This run uses the IHP SG13G2 PDK with a modified .lib file. The gates' delay, capacitance and power values were changed, so the results differ from those of the original IHP SG13G2. The other PDK files (.lef, .gds, wire RC) are unchanged.

`src/rtl/approx_mul_share_ctrl.sv`:
```
// approx_mul_share_ctrl
//   Shares one external combinational 8x8 unsigned approximate multiplier among
//   NUM_REQ requesters. Requests are arbitrated round-robin, pushed through a
//   fixed LAT-cycle result pipeline and returned tagged with the requester ID.
//   An IDLE/RUN/DRAIN state machine lets the shared multiplier be stopped
//   cleanly: dropping en stops new grants and lets in-flight work finish.
//
// Optional feature macro: APPROX_MUL_ERR_STAT_EN
//   When defined, an exact product travels alongside each result and
//   err_cnt / err_max report mismatch count and maximum absolute error.
//   When undefined, err_cnt and err_max are tied to 0.
//
// Ports:
//   clk, rst_n        clock (rising edge), synchronous active-low reset
//   en                1 = grant new requests, 0 = drain and stop
//   req_valid/ready   per-requester handshake, req_ready is one-hot or zero
//   req_x, req_y      packed operands, requester i at [8i+7:8i]
//   mul_x, mul_y      registered operands to the multiplier (stage 1)
//   mul_z             combinational product back from the multiplier
//   rsp_valid/ready   response handshake
//   rsp_id, rsp_z     requester ID and product of the response
//   idle              1 while the state machine is IDLE
//   done_cnt          completed responses, wraps
//   err_cnt, err_max  error statistics (optional feature)
//
// Handshake semantics: a transfer happens on a rising edge where valid and
// ready are both 1. A source holding valid must keep its data stable until the
// transfer. req_ready depends combinationally on req_valid; rsp_valid never
// depends on rsp_ready.
module approx_mul_share_ctrl #(
  parameter int NUM_REQ = 4,
  parameter int ID_W    = 2,
  parameter int LAT     = 2,
  parameter int CNT_W   = 16
) (
  input  logic                 clk,
  input  logic                 rst_n,
  input  logic                 en,
  input  logic [NUM_REQ-1:0]   req_valid,
  output logic [NUM_REQ-1:0]   req_ready,
  input  logic [8*NUM_REQ-1:0] req_x,
  input  logic [8*NUM_REQ-1:0] req_y,
  output logic [7:0]           mul_x,
  output logic [7:0]           mul_y,
  input  logic [15:0]          mul_z,
  output logic                 rsp_valid,
  input  logic                 rsp_ready,
  output logic [ID_W-1:0]      rsp_id,
  output logic [15:0]          rsp_z,
  output logic                 idle,
  output logic [CNT_W-1:0]     done_cnt,
  output logic [CNT_W-1:0]     err_cnt,
  output logic [15:0]          err_max
);

  typedef enum logic [1:0] {
    ST_IDLE  = 2'd0,
    ST_RUN   = 2'd1,
    ST_DRAIN = 2'd2
  } state_e;

  state_e          state_q, state_d;
  logic [ID_W-1:0] ptr_q, ptr_d;
  logic [ID_W-1:0] sel;
  logic            sel_found;
  logic            stall;
  logic            accept;
  logic            pipe_empty;

  // Stage 1: operands held in front of the multiplier.
  logic            s1_v_q;
  logic [7:0]      s1_x_q, s1_y_q;
  logic [ID_W-1:0] s1_id_q;

  // Stages 2..LAT: product and ID, stage LAT drives the response port.
  logic [LAT:2]    pv_q;
  logic [ID_W-1:0] pid_q [2:LAT];
  logic [15:0]     pz_q  [2:LAT];

  logic [CNT_W-1:0] done_q;

  // The whole pipeline freezes while a response is offered but not taken.
  assign stall      = pv_q[LAT] & ~rsp_ready;
  assign pipe_empty = ~s1_v_q & ~(|pv_q);

  // Round-robin pick: first valid requester at or above the pointer, wrapping.
  always_comb begin
    sel       = '0;
    sel_found = 1'b0;
    for (int k = 0; k < NUM_REQ; k++) begin
      if (!sel_found && req_valid[(int'(ptr_q) + k) % NUM_REQ]) begin
        sel_found = 1'b1;
        sel       = ID_W'((int'(ptr_q) + k) % NUM_REQ);
      end
    end
  end

  always_comb begin
    req_ready = '0;
    if ((state_q == ST_RUN) && !stall && sel_found) begin
      req_ready[sel] = 1'b1;
    end
  end

  assign accept = |req_ready;

  always_comb begin
    ptr_d = ptr_q;
    if (accept) begin
      ptr_d = (sel == ID_W'(NUM_REQ - 1)) ? '0 : sel + ID_W'(1);
    end
  end

  always_comb begin
    state_d = state_q;
    case (state_q)
      ST_IDLE:  if (en) state_d = ST_RUN;
      ST_RUN:   if (!en) state_d = ST_DRAIN;
      ST_DRAIN: begin
        if (en)              state_d = ST_RUN;
        else if (pipe_empty) state_d = ST_IDLE;
      end
      default:  state_d = ST_IDLE;
    endcase
  end

  always_ff @(posedge clk) begin
    if (!rst_n) begin
      state_q <= ST_IDLE;
      ptr_q   <= '0;
      done_q  <= '0;
      s1_v_q  <= 1'b0;
      s1_x_q  <= '0;
      s1_y_q  <= '0;
      s1_id_q <= '0;
      pv_q    <= '0;
      for (int k = 2; k <= LAT; k++) begin
        pid_q[k] <= '0;
        pz_q[k]  <= '0;
      end
    end else begin
      state_q <= state_d;
      ptr_q   <= ptr_d;
      if (rsp_valid && rsp_ready) begin
        done_q <= done_q + CNT_W'(1);
      end
      if (!stall) begin
        s1_v_q <= accept;
        if (accept) begin
          s1_x_q  <= req_x[8*int'(sel) +: 8];
          s1_y_q  <= req_y[8*int'(sel) +: 8];
          s1_id_q <= sel;
        end
        pv_q[2]  <= s1_v_q;
        pid_q[2] <= s1_id_q;
        pz_q[2]  <= mul_z;
        for (int k = 3; k <= LAT; k++) begin
          pv_q[k]  <= pv_q[k-1];
          pid_q[k] <= pid_q[k-1];
          pz_q[k]  <= pz_q[k-1];
        end
      end
    end
  end

  assign mul_x     = s1_x_q;
  assign mul_y     = s1_y_q;
  assign rsp_valid = pv_q[LAT];
  assign rsp_id    = pid_q[LAT];
  assign rsp_z     = pz_q[LAT];
  assign idle      = (state_q == ST_IDLE);
  assign done_cnt  = done_q;

`ifdef APPROX_MUL_ERR_STAT_EN
  logic [15:0]      pe_q [2:LAT];
  logic [CNT_W-1:0] err_cnt_q;
  logic [15:0]      err_max_q;
  logic [15:0]      abs_diff;

  assign abs_diff = (rsp_z >= pe_q[LAT]) ? (rsp_z - pe_q[LAT]) : (pe_q[LAT] - rsp_z);

  always_ff @(posedge clk) begin
    if (!rst_n) begin
      err_cnt_q <= '0;
      err_max_q <= '0;
      for (int k = 2; k <= LAT; k++) begin
        pe_q[k] <= '0;
      end
    end else begin
      if (!stall) begin
        pe_q[2] <= 16'(s1_x_q) * 16'(s1_y_q);
        for (int k = 3; k <= LAT; k++) begin
          pe_q[k] <= pe_q[k-1];
        end
      end
      if (rsp_valid && rsp_ready) begin
        if ((rsp_z != pe_q[LAT]) && !(&err_cnt_q)) begin
          err_cnt_q <= err_cnt_q + CNT_W'(1);
        end
        if (abs_diff > err_max_q) begin
          err_max_q <= abs_diff;
        end
      end
    end
  end

  assign err_cnt = err_cnt_q;
  assign err_max = err_max_q;
`else
  assign err_cnt = '0;
  assign err_max = '0;
`endif

endmodule

```
`config.mk`:
```
export PLATFORM = ihp-sg13g2
export DESIGN_NAME = approx_mul_share_ctrl
export DESIGN_NICKNAME = d
export VERILOG_FILES = /design/src/rtl/approx_mul_share_ctrl.sv
export SDC_FILE = /design/constraint.sdc
export NUM_CORES = 1
export LEC_CHECK = 0
export BUFFER_PORTS_ARGS = -buffer_cell sg13g2_buf_2
export CORE_MARGIN = 20
export CORE_UTILIZATION = 39
export CTS_CLUSTER_DIAMETER = 50
export DETAILED_ROUTE_END_ITERATION = 10
export LIB_FILES = /design/modified/sg13g2_stdcell_typ_1p20V_25C.lib
export PLACE_DENSITY_LB_ADDON = 0.08
export RECOVER_POWER = 25
export SLEW_MARGIN = 5
export SYNTH_ARGS = -nofsm -noshare
export SYNTH_HDL_FRONTEND = slang
export SYNTH_SLANG_ARGS = --single-unit
```
`constraint.sdc`:
```
create_clock -name clk -period 1.08 [get_ports clk]
set_input_delay 0.054 -clock clk [delete_from_list [all_inputs] [get_ports clk]]
set_output_delay 0.054 -clock clk [all_outputs]
set_load 0.01 [all_outputs]
```
`ihp-sg13g2_excerpts/config.mk`:
```
# Excerpt of ihp-sg13g2/config.mk
# A value set with ?= is a default, which the design's own settings replace.
export DONT_USE_CELLS += \
sg13g2_lgcp_1 \
sg13g2_sighold \
sg13g2_slgcp_1 \
sg13g2_dfrbp_2
export CORE_MARGIN ?= 17.5
export PLACE_DENSITY ?= 0.65
export MIN_ROUTING_LAYER    ?= Metal2
export MAX_ROUTING_LAYER    ?= Metal5
```
`ihp-sg13g2_excerpts/tech.lef`:
```
# Excerpt of ihp-sg13g2/lef/sg13g2_tech.lef
LAYER Metal1
  TYPE ROUTING ;
  DIRECTION HORIZONTAL ;
  PITCH 0.42 ;
  WIDTH 0.16 ;
END Metal1
LAYER Metal2
  TYPE ROUTING ;
  DIRECTION VERTICAL ;
  PITCH 0.48 ;
  WIDTH 0.20 ;
END Metal2
LAYER Metal3
  TYPE ROUTING ;
  DIRECTION HORIZONTAL ;
  PITCH 0.42 ;
  WIDTH 0.20 ;
END Metal3
LAYER Metal4
  TYPE ROUTING ;
  DIRECTION VERTICAL ;
  PITCH 0.48 ;
  WIDTH 0.20 ;
END Metal4
LAYER Metal5
  TYPE ROUTING ;
  DIRECTION HORIZONTAL ;
  PITCH 0.42 ;
  WIDTH 0.20 ;
END Metal5
# Excerpt of ihp-sg13g2/lef/sg13g2_stdcell.lef
SITE CoreSite
  CLASS CORE ;
  SIZE 0.48 BY 3.78 ;
END CoreSite
```
`ihp-sg13g2_excerpts/setRC.tcl`:
```
# Excerpt of ihp-sg13g2/setRC.tcl
# Resistance in kohm and capacitance in pF, per um of wire. Final timing uses extracted values instead.
set_layer_rc -layer Metal2 -resistance 2.53519E-03 -capacitance 1.69121E-04
set_layer_rc -layer Metal3 -resistance 1.54329E-03 -capacitance 1.82832E-04
set_layer_rc -layer Metal4 -resistance 6.31424E-04 -capacitance 1.66454E-04
set_layer_rc -layer Metal5 -resistance 6.84051E-04 -capacitance 8.57431E-05
set_wire_rc -signal -resistance 2.07259E-03 -capacitance 1.73072E-04
set_wire_rc -clock -resistance 2.48603E-03 -capacitance 1.44812E-04
```
`ihp-sg13g2_excerpts/modified/cells.lib`:
```
/* modified .lib: these are not the original PDK's values */
/* Excerpt of the modified library that the flow read. Cells: for some kinds of gate, the type with
   the most instances after synthesis of run 1. It also covers part of the worst setup path after
   synthesis of run 1. Delay tables are given for some arcs of that path, cut to the rows and
   columns near its slews and loads. Where several tables fit an arc's edges, the slowest sets its
   delay; tables that set no delay on this path are left out. The other tables are samples, cut to
   their first index points. Other cells, attributes and tables are omitted. */
/* /design/modified/sg13g2_stdcell_typ_1p20V_25C.lib (modified) */
library (sg13g2_stdcell_typ_1p20V_25C) {
  delay_model : table_lookup;
  capacitive_load_unit (1,pf);
  leakage_power_unit : "1pW";
  time_unit : "1ns";
  voltage_unit : "1V";
  nom_voltage : 1.2;
  power_lut_template (POWER_7x7ds1) {
    variable_1 : input_transition_time;
    variable_2 : total_output_net_capacitance;
  }
  lu_table_template (TIMING_DELAY_7x7ds1) {
    variable_1 : input_net_transition;
    variable_2 : total_output_net_capacitance;
  }
  power_lut_template (passive_POWER_7x1ds1) {
    variable_1 : input_transition_time;
  }
  cell (sg13g2_a21oi_1) {
    area : 9.072;
    cell_leakage_power : 216.362;
    pin (Y) {
      direction : "output";
      function : "!((A1*A2)+B1)";
      timing () {
        related_pin : "A1";
        timing_sense : negative_unate;
        timing_type : combinational;
        cell_rise (TIMING_DELAY_7x7ds1) {
          index_1 ("0.0186, 0.0966, 0.174");
          index_2 ("0.001, 0.0234");
          values ( \
            "0.0375282, 0.142962", \
            "0.0581182, 0.16893", \
            "0.0693893, 0.190762" \
          );
        }
      }
    }
    pin (A1) {
      direction : "input";
      capacitance : 0.00277281;
      rise_capacitance : 0.00274705;
      fall_capacitance : 0.00279857;
    }
    pin (A2) {
      direction : "input";
      capacitance : 0.00280553;
      rise_capacitance : 0.00284815;
      fall_capacitance : 0.00276291;
    }
    pin (B1) {
      direction : "input";
      capacitance : 0.00264803;
      rise_capacitance : 0.0027129;
      fall_capacitance : 0.00258317;
    }
  }
  cell (sg13g2_and3_1) {
    area : 12.7008;
    cell_leakage_power : 259.592;
    pin (X) {
      direction : "output";
      function : "(A*B*C)";
      timing () {
        related_pin : "A";
        timing_sense : positive_unate;
        timing_type : combinational;
        cell_rise (TIMING_DELAY_7x7ds1) {
          index_1 ("0.0186, 0.0966");
          index_2 ("0.001, 0.0234");
          values ( \
            "0.0907994, 0.167163", \
            "0.122917, 0.199796" \
          );
        }
      }
      internal_power () {
        related_pin : "C";
        rise_power (POWER_7x7ds1) {
          index_1 ("0.0186, 0.0966, 0.174");
          index_2 ("0.001, 0.0234");
          values ( \
            "0.00818205, 0.00847471", \
            "0.00800501, 0.00829926", \
            "0.00797392, 0.00818967" \
          );
        }
      }
    }
    pin (A) {
      direction : "input";
      capacitance : 0.00215536;
      rise_capacitance : 0.00214931;
      fall_capacitance : 0.00216141;
    }
    pin (B) {
      direction : "input";
      capacitance : 0.00213725;
      rise_capacitance : 0.00217305;
      fall_capacitance : 0.00210145;
    }
    pin (C) {
      direction : "input";
      capacitance : 0.00214411;
      rise_capacitance : 0.00219012;
      fall_capacitance : 0.0020981;
    }
  }
  cell (sg13g2_buf_1) {
    area : 7.2576;
    cell_leakage_power : 180.92;
    pin (X) {
      direction : "output";
      function : "A";
      timing () {
        related_pin : "A";
        timing_sense : positive_unate;
        timing_type : combinational;
        cell_rise (TIMING_DELAY_7x7ds1) {
          index_1 ("0.0186, 0.0966, 0.174");
          index_2 ("0.001, 0.0234");
          values ( \
            "0.0432398, 0.100324", \
            "0.0721876, 0.129828", \
            "0.0902956, 0.148578" \
          );
        }
      }
    }
    pin (A) {
      direction : "input";
      capacitance : 0.00185598;
      rise_capacitance : 0.00188004;
      fall_capacitance : 0.00183192;
    }
  }
  cell (sg13g2_dfrbpq_1) {
    area : 48.9888;
    cell_leakage_power : 556.462;
    pin (Q) {
      direction : "output";
      function : "IQ";
      timing () {
        related_pin : "CLK";
        timing_sense : non_unate;
        timing_type : rising_edge;
        cell_rise (TIMING_DELAY_7x7ds1) {
          index_1 ("0.0186, 0.0966");
          index_2 ("0.001, 0.0234, 0.039");
          values ( \
            "0.142244, 0.201616, 0.241034", \
            "0.176434, 0.236329, 0.275852" \
          );
        }
      }
    }
    pin (CLK) {
      direction : "input";
      capacitance : 0.00288047;
      rise_capacitance : 0.00308812;
      fall_capacitance : 0.0026382;
      internal_power () {
        rise_power (passive_POWER_7x1ds1) {
          index_1 ("0.0186, 0.0966, 0.174");
          values ( \
            "0.00950025, 0.00916803, 0.00919073" \
          );
        }
      }
    }
    pin (D) {
      direction : "input";
      capacitance : 0.0014764;
      rise_capacitance : 0.00146591;
      fall_capacitance : 0.00148691;
    }
    pin (RESET_B) {
      direction : "input";
      capacitance : 0.00529013;
      rise_capacitance : 0.00530045;
      fall_capacitance : 0.00528152;
    }
    ff (IQ,IQN) {
      clear : "RESET_B'";
      clocked_on : "CLK";
      next_state : "D";
    }
  }
  cell (sg13g2_inv_1) {
    area : 5.4432;
    cell_leakage_power : 90.7246;
    pin (Y) {
      direction : "output";
      function : "!(A)";
      timing () {
        related_pin : "A";
        timing_sense : negative_unate;
        timing_type : combinational;
        cell_rise (TIMING_DELAY_7x7ds1) {
          index_1 ("0.0186, 0.0966");
          index_2 ("0.001, 0.0234");
          values ( \
            "0.0205647, 0.0848969", \
            "0.0398334, 0.127379" \
          );
        }
      }
    }
    pin (A) {
      direction : "input";
      capacitance : 0.00312552;
      rise_capacitance : 0.00318193;
      fall_capacitance : 0.00306912;
    }
  }
  cell (sg13g2_nand3_1) {
    area : 9.072;
    cell_leakage_power : 95.9033;
    pin (Y) {
      direction : "output";
      function : "!(A*B*C)";
      internal_power () {
        related_pin : "C";
        rise_power (POWER_7x7ds1) {
          index_1 ("0.0186, 0.0966, 0.174");
          index_2 ("0.001, 0.0234, 0.039");
          values ( \
            "0.00123404, 0.00124029, 0.0012195", \
            "0.00112264, 0.00118431, 0.00118126", \
            "0.00115406, 0.00115471, 0.00117139" \
          );
        }
      }
    }
    pin (A) {
      direction : "input";
      capacitance : 0.0025342;
      rise_capacitance : 0.00256585;
      fall_capacitance : 0.00250254;
    }
    pin (B) {
      direction : "input";
      capacitance : 0.00264835;
      rise_capacitance : 0.00274112;
      fall_capacitance : 0.00255558;
    }
    pin (C) {
      direction : "input";
      capacitance : 0.00262167;
      rise_capacitance : 0.00272822;
      fall_capacitance : 0.00251512;
    }
  }
  cell (sg13g2_nand4_1) {
    area : 10.8864;
    pin (Y) {
      direction : "output";
      function : "!(A*B*C*D)";
      timing () {
        related_pin : "D";
        timing_sense : negative_unate;
        timing_type : combinational;
        cell_fall (TIMING_DELAY_7x7ds1) {
          index_1 ("0.0186, 0.0966, 0.174, 0.3294");
          index_2 ("0.001, 0.0234");
          values ( \
            "0.0647059, 0.203494", \
            "0.0848593, 0.226188", \
            "0.09867, 0.24448", \
            "0.118942, 0.276132" \
          );
        }
      }
    }
    pin (A) {
      direction : "input";
      capacitance : 0.00252651;
      rise_capacitance : 0.00255417;
      fall_capacitance : 0.00249883;
    }
    pin (B) {
      direction : "input";
      capacitance : 0.0026491;
      rise_capacitance : 0.00273414;
      fall_capacitance : 0.00256405;
    }
    pin (C) {
      direction : "input";
      capacitance : 0.00266558;
      rise_capacitance : 0.00276181;
      fall_capacitance : 0.00256935;
    }
    pin (D) {
      direction : "input";
      capacitance : 0.00263942;
      rise_capacitance : 0.00274672;
      fall_capacitance : 0.00253213;
    }
  }
  cell (sg13g2_nor2_1) {
    area : 7.2576;
    cell_leakage_power : 137.653;
    pin (Y) {
      direction : "output";
      function : "!(A+B)";
      timing () {
        related_pin : "B";
        timing_sense : negative_unate;
        timing_type : combinational;
        cell_rise (TIMING_DELAY_7x7ds1) {
          index_1 ("0.0186, 0.0966");
          index_2 ("0.001, 0.0234, 0.039");
          values ( \
            "0.0276461, 0.13095, 0.201222", \
            "0.0454883, 0.158487, 0.228837" \
          );
        }
      }
    }
    pin (A) {
      direction : "input";
      capacitance : 0.00361841;
      rise_capacitance : 0.00358449;
      fall_capacitance : 0.00365232;
    }
    pin (B) {
      direction : "input";
      capacitance : 0.00347368;
      rise_capacitance : 0.0035614;
      fall_capacitance : 0.00338595;
    }
  }
  cell (sg13g2_o21ai_1) {
    area : 9.072;
    cell_leakage_power : 155.767;
    pin (Y) {
      direction : "output";
      function : "!((A1+A2)*B1)";
      timing () {
        related_pin : "A1";
        timing_sense : negative_unate;
        timing_type : combinational;
        cell_rise (TIMING_DELAY_7x7ds1) {
          index_1 ("0.0186, 0.0966");
          index_2 ("0.001, 0.0234");
          values ( \
            "0.0601573, 0.201264", \
            "0.0858135, 0.230429" \
          );
        }
      }
    }
    pin (A1) {
      direction : "input";
      capacitance : 0.00316926;
      rise_capacitance : 0.00325633;
      fall_capacitance : 0.00308218;
    }
    pin (A2) {
      direction : "input";
      capacitance : 0.00314016;
      rise_capacitance : 0.00331589;
      fall_capacitance : 0.00296444;
    }
    pin (B1) {
      direction : "input";
      capacitance : 0.00301705;
      rise_capacitance : 0.00310164;
      fall_capacitance : 0.00293246;
    }
  }
  cell (sg13g2_or4_1) {
    area : 14.5152;
    cell_leakage_power : 136.52;
    pin (X) {
      direction : "output";
      function : "(A+B+C+D)";
      timing () {
        related_pin : "A";
        timing_sense : positive_unate;
        timing_type : combinational;
        cell_rise (TIMING_DELAY_7x7ds1) {
          index_1 ("0.0186, 0.0966");
          index_2 ("0.001, 0.0234, 0.039");
          values ( \
            "0.0560665, 0.113869, 0.150542", \
            "0.0918229, 0.149498, 0.186184" \
          );
        }
      }
    }
    pin (A) {
      direction : "input";
      capacitance : 0.00225143;
      rise_capacitance : 0.00226289;
      fall_capacitance : 0.00223997;
    }
    pin (B) {
      direction : "input";
      capacitance : 0.00217252;
      rise_capacitance : 0.00220306;
      fall_capacitance : 0.00214199;
    }
    pin (C) {
      direction : "input";
      capacitance : 0.00214402;
      rise_capacitance : 0.00218837;
      fall_capacitance : 0.00209968;
    }
    pin (D) {
      direction : "input";
      capacitance : 0.00207259;
      rise_capacitance : 0.00216332;
      fall_capacitance : 0.00198187;
    }
  }
  cell (sg13g2_tiehi) {
    area : 7.2576;
    cell_leakage_power : 93.4864;
    pin (L_HI) {
      direction : "output";
      function : "1";
    }
  }
  cell (sg13g2_xor2_1) {
    area : 14.5152;
    cell_leakage_power : 279.074;
    pin (X) {
      direction : "output";
      function : "(A^B)";
      timing () {
        related_pin : "B";
        timing_sense : positive_unate;
        timing_type : combinational;
        when : "!A";
        cell_fall (TIMING_DELAY_7x7ds1) {
          index_1 ("0.0186, 0.0966, 0.174");
          index_2 ("0.001, 0.0234");
          values ( \
            "0.0663909, 0.116338", \
            "0.091986, 0.143118", \
            "0.109415, 0.161834" \
          );
        }
      }
    }
    pin (A) {
      direction : "input";
      capacitance : 0.00568782;
      rise_capacitance : 0.00575551;
      fall_capacitance : 0.00562011;
    }
    pin (B) {
      direction : "input";
      capacitance : 0.00508425;
      rise_capacitance : 0.0051646;
      fall_capacitance : 0.00500391;
    }
  }
}
```
Results with the modified .lib:
# Cells and area after synthesis of run 1, for the excerpt's cell types
[synth_cells_by_type] cell_type="inv_1" count=60 total_area_um2=326.6
[synth_cells_by_type] cell_type="dfrbpq_1" count=58 total_area_um2=2841.4
[synth_cells_by_type] cell_type="buf_1" count=46 total_area_um2=333.8
[synth_cells_by_type] cell_type="nand3_1" count=39 total_area_um2=353.8
[synth_cells_by_type] cell_type="a21oi_1" count=38 total_area_um2=344.7
[synth_cells_by_type] cell_type="o21ai_1" count=36 total_area_um2=326.6
[synth_cells_by_type] cell_type="and3_1" count=32 total_area_um2=406.4
[synth_cells_by_type] cell_type="nor2_1" count=22 total_area_um2=159.7
[synth_cells_by_type] cell_type="xor2_1" count=12 total_area_um2=174.2
[synth_cells_by_type] cell_type="nand4_1" count=7 total_area_um2=76.2
[synth_cells_by_type] cell_type="or4_1" count=2 total_area_um2=29.0
[synth_cells_by_type] cell_type="tiehi" count=1 total_area_um2=7.3
[synth_cells_by_type] cell_type="types not in the excerpt (19)" count=85 total_area_um2=906.4
[synth_cells_by_type] cell_type="total" count=438 total_area_um2=6286.1

# Slew, load and delay along the worst setup path after synthesis of run 1
# Ideal clock, no wire load.
[synth_path_start] path_kind="register -> register" launch_clock_arrival_ns=0.0000
[synth_path_arcs] cell_type="dfrbpq_1" arc="CLK -> Q" edges="rise -> rise" input_transition_ns=0.0000 fanout=4 load_pF=0.0212 arc_delay_ns=0.1876 out_arrival_ns=0.1876
[synth_path_arcs] cell_type="nand4_1" arc="B -> Y" edges="rise -> fall" input_transition_ns=0.0863 fanout=3 load_pF=0.0155 arc_delay_ns=0.1656 out_arrival_ns=0.3532
[synth_path_arcs] cell_type="nor3_2" arc="B -> Y" edges="fall -> rise" input_transition_ns=0.1607 fanout=9 load_pF=0.0264 arc_delay_ns=0.1739 out_arrival_ns=0.5271
[synth_path_arcs] cell_type="nand4_1" arc="D -> Y" edges="rise -> fall" input_transition_ns=0.1615 fanout=1 load_pF=0.0050 arc_delay_ns=0.1224 out_arrival_ns=0.6495
[synth_path_arcs] cell_type="xor2_1" arc="B -> X" edges="fall -> fall" input_transition_ns=0.0785 fanout=1 load_pF=0.0034 arc_delay_ns=0.0915 out_arrival_ns=0.7410
[synth_path_arcs] cell_type="nor2_1" arc="B -> Y" edges="fall -> rise" input_transition_ns=0.0421 fanout=1 load_pF=0.0015 arc_delay_ns=0.0352 out_arrival_ns=0.7762
[synth_capture] arrival_time_ns=0.7762 required_ns=0.9711 setup_slack_ns=0.1949

Results with the modified .lib:
==> impl_metrics.yaml, run 1 <==
worst_setup_path:
  worstSetupPathType: "reg -> out"
  critPathCaptureType: "primary output"
  cp-start-kind: "flip-flop"
  cp.arrival_ns: 0.97
  ff2ff_setup_slack_ns: 0.08
  critPathRequiredTime_ns: 1.03
  crit_fanout: 7
sta:
  finalCritPeriodShare_pct: 94.93
  finalSetupViolations: 0
  drv_fanout: 1
  timing.slew.headroom_pct: 91.31
  finalClockSkew_ns: 0.002943
  min_period_ns: 1.025
  tightestPinTransition_ns: 0.2180
  hold_viol: 0
  fin_ws_ns: 0.05474
  rsz0062_at_grt: "yes"
  finalMaxSlewViolations: 0
  fin_hold_ws_ns: 0.01925
  max_freq_ghz: 0.9754
clock_network:
  cts_made_buffers: 17
  cts_tree: "done"
  clk_latency_ns: 0.25
  cts_buffer_depth: 2
  clk_transition_reported_paths_ns: 0.03
  cts_root_buf: "buf_4"
  htreeDepth: 4
  cts_sinks: 58
pwr:
  sw_frac_of_total_pct: 20.76
  ir_drop_v: 0.01897
  p_sw_w: 0.0009807
  clkPwrFrac_pct: 32.8
  p_leak_nw: 696.4
  powerDensity_mw_per_mm2: 526.9
  p_int_w: 0.003742
  comb_power_share_pct: 11.5
  p_seq_share_pct: 55.7
logic_synthesis:
  syn_area_per_cell_um2: 14.35
  synth_flop_cell: "dfrbpq_1"
  synth_seq_cells: 58
  ys_top_cells_by_area: "dfrbpq_1 45%, and3_1 6.5%, nand3_1 5.6%"
  synth_top_area_share_pct: 45.20
  synth_area_mm2: 0.006287
  ys_warn_count: 1
  yosys.area.top_type: "dfrbpq_1"
  ys_seq_area_share_pct: 45.20
  synth_cell_types: 31
  synthCells: 438
floorplanning:
  start_util_pct: 41.02
  nWellTaps: 0
  num_rows: 32
  io_pins: 176
  die_x_um: 167.0
  dieHeight_um: 167.0
  dieArea_mm2: 0.02788
  core_mm2: 0.01533
job:
  cap_violations: 0
route:
  totalWireLength_um: 15990
  postRouteAntennaNets: 0
  post_drt_wl_per_cell_um: 22.45
  vias: 3446
  drc: 0
  dr.first_iter.drc_count: 113
  vias_per_cell: 4.840
  first_pass_iters: 4
hold_path:
  hold_class: "in -> reg"
grt:
  antenna_found_initial: 0
  grt_pass1_wl_um: 24530
  overflow: 0
  grt_pass1_vias: 3727
  grt_max_degree: 17
  grt_util_all_layers_pct: 7.731
layout:
  nets: 796
  final_cell_mix: "133 x buf_2, 73 x buf_1, 60 x inv_1"
  final_util_pct: 58.49
  drive_gt1_share_pct: 23.60
  num_antenna_cells: 0
  fin_area_mm2: 0.008965
  final_cell_count_no_fill: 712
  area_growth_pct: 42.60
  final_common_cell: "buf_2"
place:
  dpl_cell_area_mm2: 0.008105
  dp_hpwl_um: 13190
  dpl.cell_count: 661
  routabilityCongestion: 0.5872
  io_buffers: 143
  place_ws_ns: 0.06378
run_status:
  status: "finished, violations left"
  violations: "fanout limit"
-- cells in the mapped netlist (3+ instances only) --
cell type	count
nor4_1	3
xnor2_1	3
o21ai_1	36
and2_1	7
nand3_1	39
dfrbpq_1	58
and4_1	3
nand2b_1	5
and3_1	32
nand2_1	10
inv_1	60
a22oi_1	21
nor2_1	22
xor2_1	12
buf_2	10
nand4_1	7
nor2b_1	6
buf_4	5
buf_1	46
a21oi_1	38
-- power by group through the flow --
stage | clock [W] | sequential, W | combinational (W)
floorplan | 0 | 0.00266 | 0.000286
global placement | 0 | 0.00265 | 0.000489
detailed placement | 0 | 0.00265 | 0.000494
CTS | 0.00159 | 0.00263 | 0.000531
global route | 0.00167 | 0.00264 | 0.000615
finish | 0.00155 | 0.00263 | 0.000544
-- registers in the layout, summed over array words and instances (netlist names) --
register	cells
pz_q	16
ptr_q	2
pid_q	2
done_cnt	16
s1_id_q	2
rsp_valid	1
state_q	2
s1_v_q	1
mul_x	8
mul_y	8
-- final cells by class --
type | count | area, um^2
multi-input combinational | 256 | 2604
sequential | 58 | 2849
timing repair buffer | 225 | 2054
clock buffer | 23 | 479.0
inverter | 60 | 326.6
tie | 90 | 653.2
fill | 899 | 6363
-- metrics by stage --
stage | setup TNS [ns] | total power, W
floorplan | 0 | 0.002946
detailed placement | 0 | 0.003146
finish | 0 | 0.004724
CTS | -0.003267 | 0.004755
global placement | 0 | 0.003137
global route | -0.04172 | 0.004926
-- logic make-up (layout without fill, tap and decap cells) --
| family | count (synthesis) | in the layout | synth area share [%] |
|---|---|---|---|
| flip-flops | 58 | 58 | 45.20 |
| AO/OA/AOI/OAI | 99 | 99 | 15.20 |
| XOR/XNOR | 15 | 15 | 3.464 |
| other | 2 | 90 | 0.2309 |
| buffers and inverters | 122 | 308 | 13.48 |
| AND/OR/NAND/NOR | 142 | 142 | 22.43 |
-- worst paths after layout --
check,from,endpoint,cells past startpoint
setup / recovery,ptr_q[1]$_SDFFE_PN0P_,req_ready[0],6
hold / removal,rsp_ready,done_cnt[0]$_SDFFE_PN0P_,4
setup reg to reg,ptr_q[1]$_SDFFE_PN0P_,mul_y[1]$_SDFFE_PN0P_,8
hold reg to reg,state_q[0]$_SDFFE_PN0P_,state_q[0]$_SDFFE_PN0P_,1
-- critical path, stage by stage (launching register included) --
cell	delay, ns
dfrbpq_2	0.19
buf_2	0.09
nor2b_1	0.08
a22oi_1	0.08
nand2_2	0.04
and4_1	0.17
buf_8	0.07
-- timing repair --
| item | CTS | global route |
|---|---|---|
| endpoints found under the hold margin | 19 | 0 |
| endpoints found under the setup margin | 4 | 15 |
| gates resized for setup | 5 | 12 |
| pin swaps | 3 | 6 |
| hold buffers | 18 | 0 |
| setup buffers | 5 | 5 |
-- per-layer routing --
layer	track usage, %	vias up	wire length (um)
Metal1	-	1938	-
Metal2	19.17	1458	8742
Metal3	12.52	50	7030
Metal4	0	0	214
Metal5	0	-	0
No activity file was read; power rests on OpenSTA's default activity.
==> run 2: changes to the inputs <==
clock period = 0.96 ns   (was 1.08 ns; I/O delays follow)
Results with the modified .lib:
==> impl_metrics.yaml, run 2 (synthesis gave the netlist of run 1 again) <==
run_status:
  status: "finished, violations left"
  violations: "fanout limit, setup timing"
floorplanning:
  start_util_pct: 41.02
  nWellTaps: 0
  die_x_um: 167.0
  dieArea_mm2: 0.02788
  dieHeight_um: 167.0
  core_mm2: 0.01533
  num_rows: 32
  io_pins: 176
sta:
  min_period_ns: 1.049
  max_freq_ghz: 0.9534
  rsz0062_at_grt: "yes"
  finalSetupViolations: 10
  timing.slew.headroom_pct: 91.99
  finalMaxSlewViolations: 0
  tightestPinTransition_ns: 0.2008
  hold_viol: 0
  finalCritPeriodShare_pct: 109.3
  fin_ws_ns: -0.08885
  drv_fanout: 1
  finalClockSkew_ns: 0.008456
pwr:
  comb_power_share_pct: 12.5
  powerDensity_mw_per_mm2: 573.9
  ir_drop_v: 0.009196
  sw_frac_of_total_pct: 20.88
  p_seq_share_pct: 55.0
  p_int_w: 0.004251
  p_sw_w: 0.001122
  p_leak_nw: 670.2
  clkPwrFrac_pct: 32.5
  p_total_w: 0.005373
worst_setup_path:
  worstSetupPathType: "reg -> out"
  reg2reg_to: "mul_y[0]$_SDFFE_PN0P_"
  critPathRequiredTime_ns: 0.91
  cp.arrival_ns: 1.00
  critPathCaptureType: "primary output"
  rr_startpoint: "ptr_q[0]$_SDFFE_PN0P_"
  ff2ff_path_depth: 8
  ff2ff_setup_slack_ns: -0.02
  cp-start-kind: "flip-flop"
  crit_start: "ptr_q[0]$_SDFFE_PN0P_"
  cp_slowest_cell: "or4_1"
  worstPathCellList: "nor2b_1 > or4_1 > buf_8 > a21oi_2 > and2_1 > buf_2"
  critPathMaxStageDelay_ns: 0.20
  crit_end: "req_ready[1]"
  crit_fanout: 8
layout:
  drive_gt1_share_pct: 25.00
  fin_area_mm2: 0.009362
  multiInputGateArea_mm2: 0.002609
  num-fill-cells: 867
  final_cell_mix: "139 x buf_2, 86 x buf_1, 60 x inv_1"
  final_common_cell: "buf_2"
  num_antenna_cells: 0
  register_area_mm2: 0.002847
  nets: 828
  area_growth_pct: 48.92
route:
  dr.first_iter.drc_count: 183
  vias_per_cell: 4.868
  first_pass_iters: 4
  vias: 3622
  totalWireLength_um: 16780
  drc: 0
  post_drt_wl_per_cell_um: 22.56
  postRouteAntennaNets: 0
grt:
  grt_pass1_wl_um: 25310
  overflow: 0
  grt_util_all_layers_pct: 8.028
  grt_max_degree: 17
  antenna_found_initial: 0
  grt_pass1_vias: 3793
clock_network:
  cts_tree: "done"
  htreeDepth: 4
  clk_latency_ns: 0.26
  cts_made_buffers: 17
  cts_buffer_depth: 2
  clk_transition_reported_paths_ns: 0.03
  cts_root_buf: "buf_4"
  cts_sinks: 58
place:
  io_buffers: 143
  dpl_cell_area_mm2: 0.008248
  routabilityCongestion: 0.5822
  dp_hpwl_um: 13200
  place_ws_ns: -0.02123
job:
  cap_violations: 0
hold_path:
  worstHoldStart: "rsp_ready"
  hold_class: "in -> reg"
run 2: layout make-up:
cell class              instances  share of cell area (%)
multi-input cells             256                   27.87
repair buffers                257                   26.14
tie cells                      90                   6.977
inverters                      60                   3.488
flip-flops and latches         58                   30.41
clock buffers                  23                   5.116
run 2: how the worst min path moves through the flow:
stage	to	cells after the start	slack, ns
after detailed placement	state_q[1]$_SDFFE_PN0P_	2	0.16
final	done_cnt[0]$_SDFFE_PN0P_	4	0.02
after floorplan	state_q[1]$_SDFFE_PN0P_	1	0.1
after global placement	state_q[1]$_SDFFE_PN0P_	2	0.17
after CTS	done_cnt[0]$_SDFFE_PN0P_	4	0.009
after global routing	done_cnt[0]$_SDFFE_PN0P_	4	0.001
run 2: what timing repair did:
item / CTS / global route
hold buffers: 18 / 1
gates resized for setup: 19 / 20
hold endpoints to repair: 20 / 1
pin swaps: 7 / 34
setup buffers: 14 / 10
setup endpoints to repair: 15 / 23
run 2: per-layer routing:
layer	vias to the layer above	wire length (um)	track usage, %
Metal5	-	4	0
Metal1	2009	-	-
Metal3	56	7119	12.17
Metal2	1555	9319	20.99
Metal4	2	340	0
run 2: through the flow:
| step | setup TNS (ns) | utilization [%] | std cells | hold WS (ns) |
|---|---|---|---|---|
| 2_1_floorplan | 0 | - | 526 | 0.09776 |
| 3_3_place_gp | 0 | 53.81 | 679 | 0.1681 |
| 3_5_place_dp | -0.05871 | 53.81 | 679 | 0.1642 |
| 4_1_cts | -0.3466 | 60.06 | 734 | 0.008715 |
| 5_1_grt | -1.770 | 61.08 | 744 | 0.001046 |
| 6_report | -0.3588 | 61.08 | 744 | 0.02125 |
run 2: worst max-delay path, delay by kind of cell (launching register included):
family	cells	cell delay (ns)
AND/OR/NAND/NOR	3	0.34
AO/OA/AOI/OAI	1	0.07
flip-flops	1	0.18
buffers and inverters	2	0.17
run 2: power by group through the flow:
stage	Combinational [W]	Clock, W	Sequential [W]
2_1_floorplan	0.000322	0	0.00299
3_3_place_gp	0.000561	0	0.00298
3_5_place_dp	0.000567	0	0.00298
4_1_cts	0.000629	0.00181	0.00296
5_1_grt	0.000755	0.00192	0.00296
6_report	0.000669	0.00175	0.00296
==> run 3: changes to the inputs <==
CORE_UTILIZATION = 49   (was 39)
Results with the modified .lib:
==> impl_metrics.yaml, run 3 (synthesis gave the netlist of run 1 again) <==
run_status:
  status: "finished, violations left"
  violations: "fanout limit, setup timing"
route:
  post_drt_wl_per_cell_um: 23.71
  vias_per_cell: 5.244
  drc: 0
  dr.first_iter.drc_count: 203
  first_pass_iters: 4
  totalWireLength_um: 17620
  metal3WireLength_um: 6775
  routed.top_layer: "Metal4"
  metal2Wirelength_um: 9909
  vias: 3896
  wl_metal4_um: 934
  postRouteAntennaNets: 0
place:
  dpl.cell_count: 677
  dpl_cell_area_mm2: 0.008236
  dp_hpwl_um: 13210
  io_buffers: 143
  routabilityCongestion: 0.5878
clock_network:
  cts_root_buf: "buf_4"
  cts_made_buffers: 17
  htreeDepth: 4
  clk_transition_reported_paths_ns: 0.03
  cts_sinks: 58
  clk_latency_ns: 0.26
  cts_buffer_depth: 2
  cts_tree: "done"
sta:
  hold_viol: 0
  finalSetupViolations: 20
  finalMaxSlewViolations: 0
  finalCritPeriodShare_pct: 110.4
  finalClockSkew_ns: 0.006315
  fin_hold_ws_ns: 0.01273
  tightestPinTransition_ns: 0.1608
  fin_ws_ns: -0.09990
  min_period_ns: 1.060
  rsz0062_at_grt: "yes"
  max_freq_ghz: 0.9435
  drv_fanout: 1
  timing.slew.headroom_pct: 93.59
grt:
  grt_pass1_wl_um: 25840
  grt_util_all_layers_pct: 9.841
  antenna_found_initial: 0
  grt_max_degree: 17
  overflow: 0
  grt_pass1_vias: 3788
layout:
  final_util_pct: 77.21
  drive_gt1_share_pct: 26.78
  nets: 827
  final_cell_count_no_fill: 743
  fin_area_mm2: 0.009547
  final_cell_mix: "145 x buf_2, 77 x buf_1, 59 x inv_1"
  num_antenna_cells: 0
  final_common_cell: "buf_2"
  area_growth_pct: 51.86
floorplanning:
  nWellTaps: 0
  dieHeight_um: 153.3
  dieArea_mm2: 0.02349
  io_pins: 176
  die_x_um: 153.3
  start_util_pct: 50.84
  core_mm2: 0.01237
  num_rows: 29
worst_setup_path:
  cp-start-kind: "flip-flop"
  crit_top_cell: "buf_2"
  cp.arrival_ns: 1.01
  cp.depth: 6
  worstSetupPathType: "reg -> out"
  ff2ff_path_depth: 9
  critPathMaxStageDelay_ns: 0.19
  critPathCaptureType: "primary output"
  cp_slowest_cell: "dfrbpq_2"
  worstPathCellList: "buf_2 > inv_2 > a221oi_1 > nand2_2 > nor4_2 > buf_2"
  cp.buffers_inverters: 3
  cp_top_family: "buffers and inverters"
  critPathRequiredTime_ns: 0.91
  crit_fanout: 4
job:
  cap_violations: 0
pwr:
  p_leak_nw: 393.3
  powerDensity_mw_per_mm2: 564.1
  ir_drop_v: 0.008936
  p_total_w: 0.005385
hold_path:
  holdPathStages: 3
  hold_class: "in -> reg"
-- run 3: cell count changes in the layout (fill, tap and decap cells not counted), sizes merged --
cell,delta
dlygate4sd3,-1
-- run 3: timing repair --
item,4_1_cts,5_1_grt
endpoints found under the setup margin,18,28
hold buffers,18,0
pin swaps,14,13
setup buffers,15,13
resized for setup,25,32
endpoints found under the hold margin,19,0
-- run 3: through the flow --
stage,TNS (ns),worst slack [ns]
floorplan,0,0.07492
global placement,0,0.004240
detailed placement,-0.2726,-0.03666
CTS,-0.7248,-0.1013
global route,-2.483,-0.1727
finish,-1.241,-0.09990
-- run 3: cell type report --
type	instances	area [um^2]
sequential	58	2845
timing repair buffer	256	2602
multi-input combinational	256	2640
tie	90	653.2
inverter	60	328.4
clock buffer	23	479.0
fill	522	2818
-- run 3: path summary, 6_finish.rpt --
check	startpoint	slack (ns)	end
max	ptr_q[1]$_SDFFE_PN0P_	-0.1	req_ready[2]
min	rst_n	0.01	mul_x[0]$_SDFFE_PN0P_
max reg2reg	ptr_q[1]$_SDFFE_PN0P_	-0.09	mul_x[2]$_SDFFE_PN0P_
min reg2reg	done_cnt[15]$_SDFFE_PN0P_	0.26	done_cnt[15]$_SDFFE_PN0P_
-- run 3: metal layers --
| metal | global-route usage (%) | up-vias |
|---|---|---|
| Metal1 | - | 2006 |
| Metal2 | 26.76 | 1731 |
| Metal3 | 13.93 | 159 |
| Metal4 | 0.2913 | 0 |
| Metal5 | 0 | - |
-- run 3: report_power, final --
part / internal, W / switching [W] / total (W)
clock network: 0.00104 / 0.000661 / 0.00170
logic: 0.000314 / 0.000409 / 0.000723
registers: 0.00293 / 0.0000347 / 0.00296
-- run 3: worst register-to-register path, delay by kind of cell (launching register included) --
family                 cells  stage delay, ns
AOI/OAI and AO/OA          3            0.29
buffers and inverters      5            0.37
DFF                        1            0.19
and+or+nand+nor            1            0.08
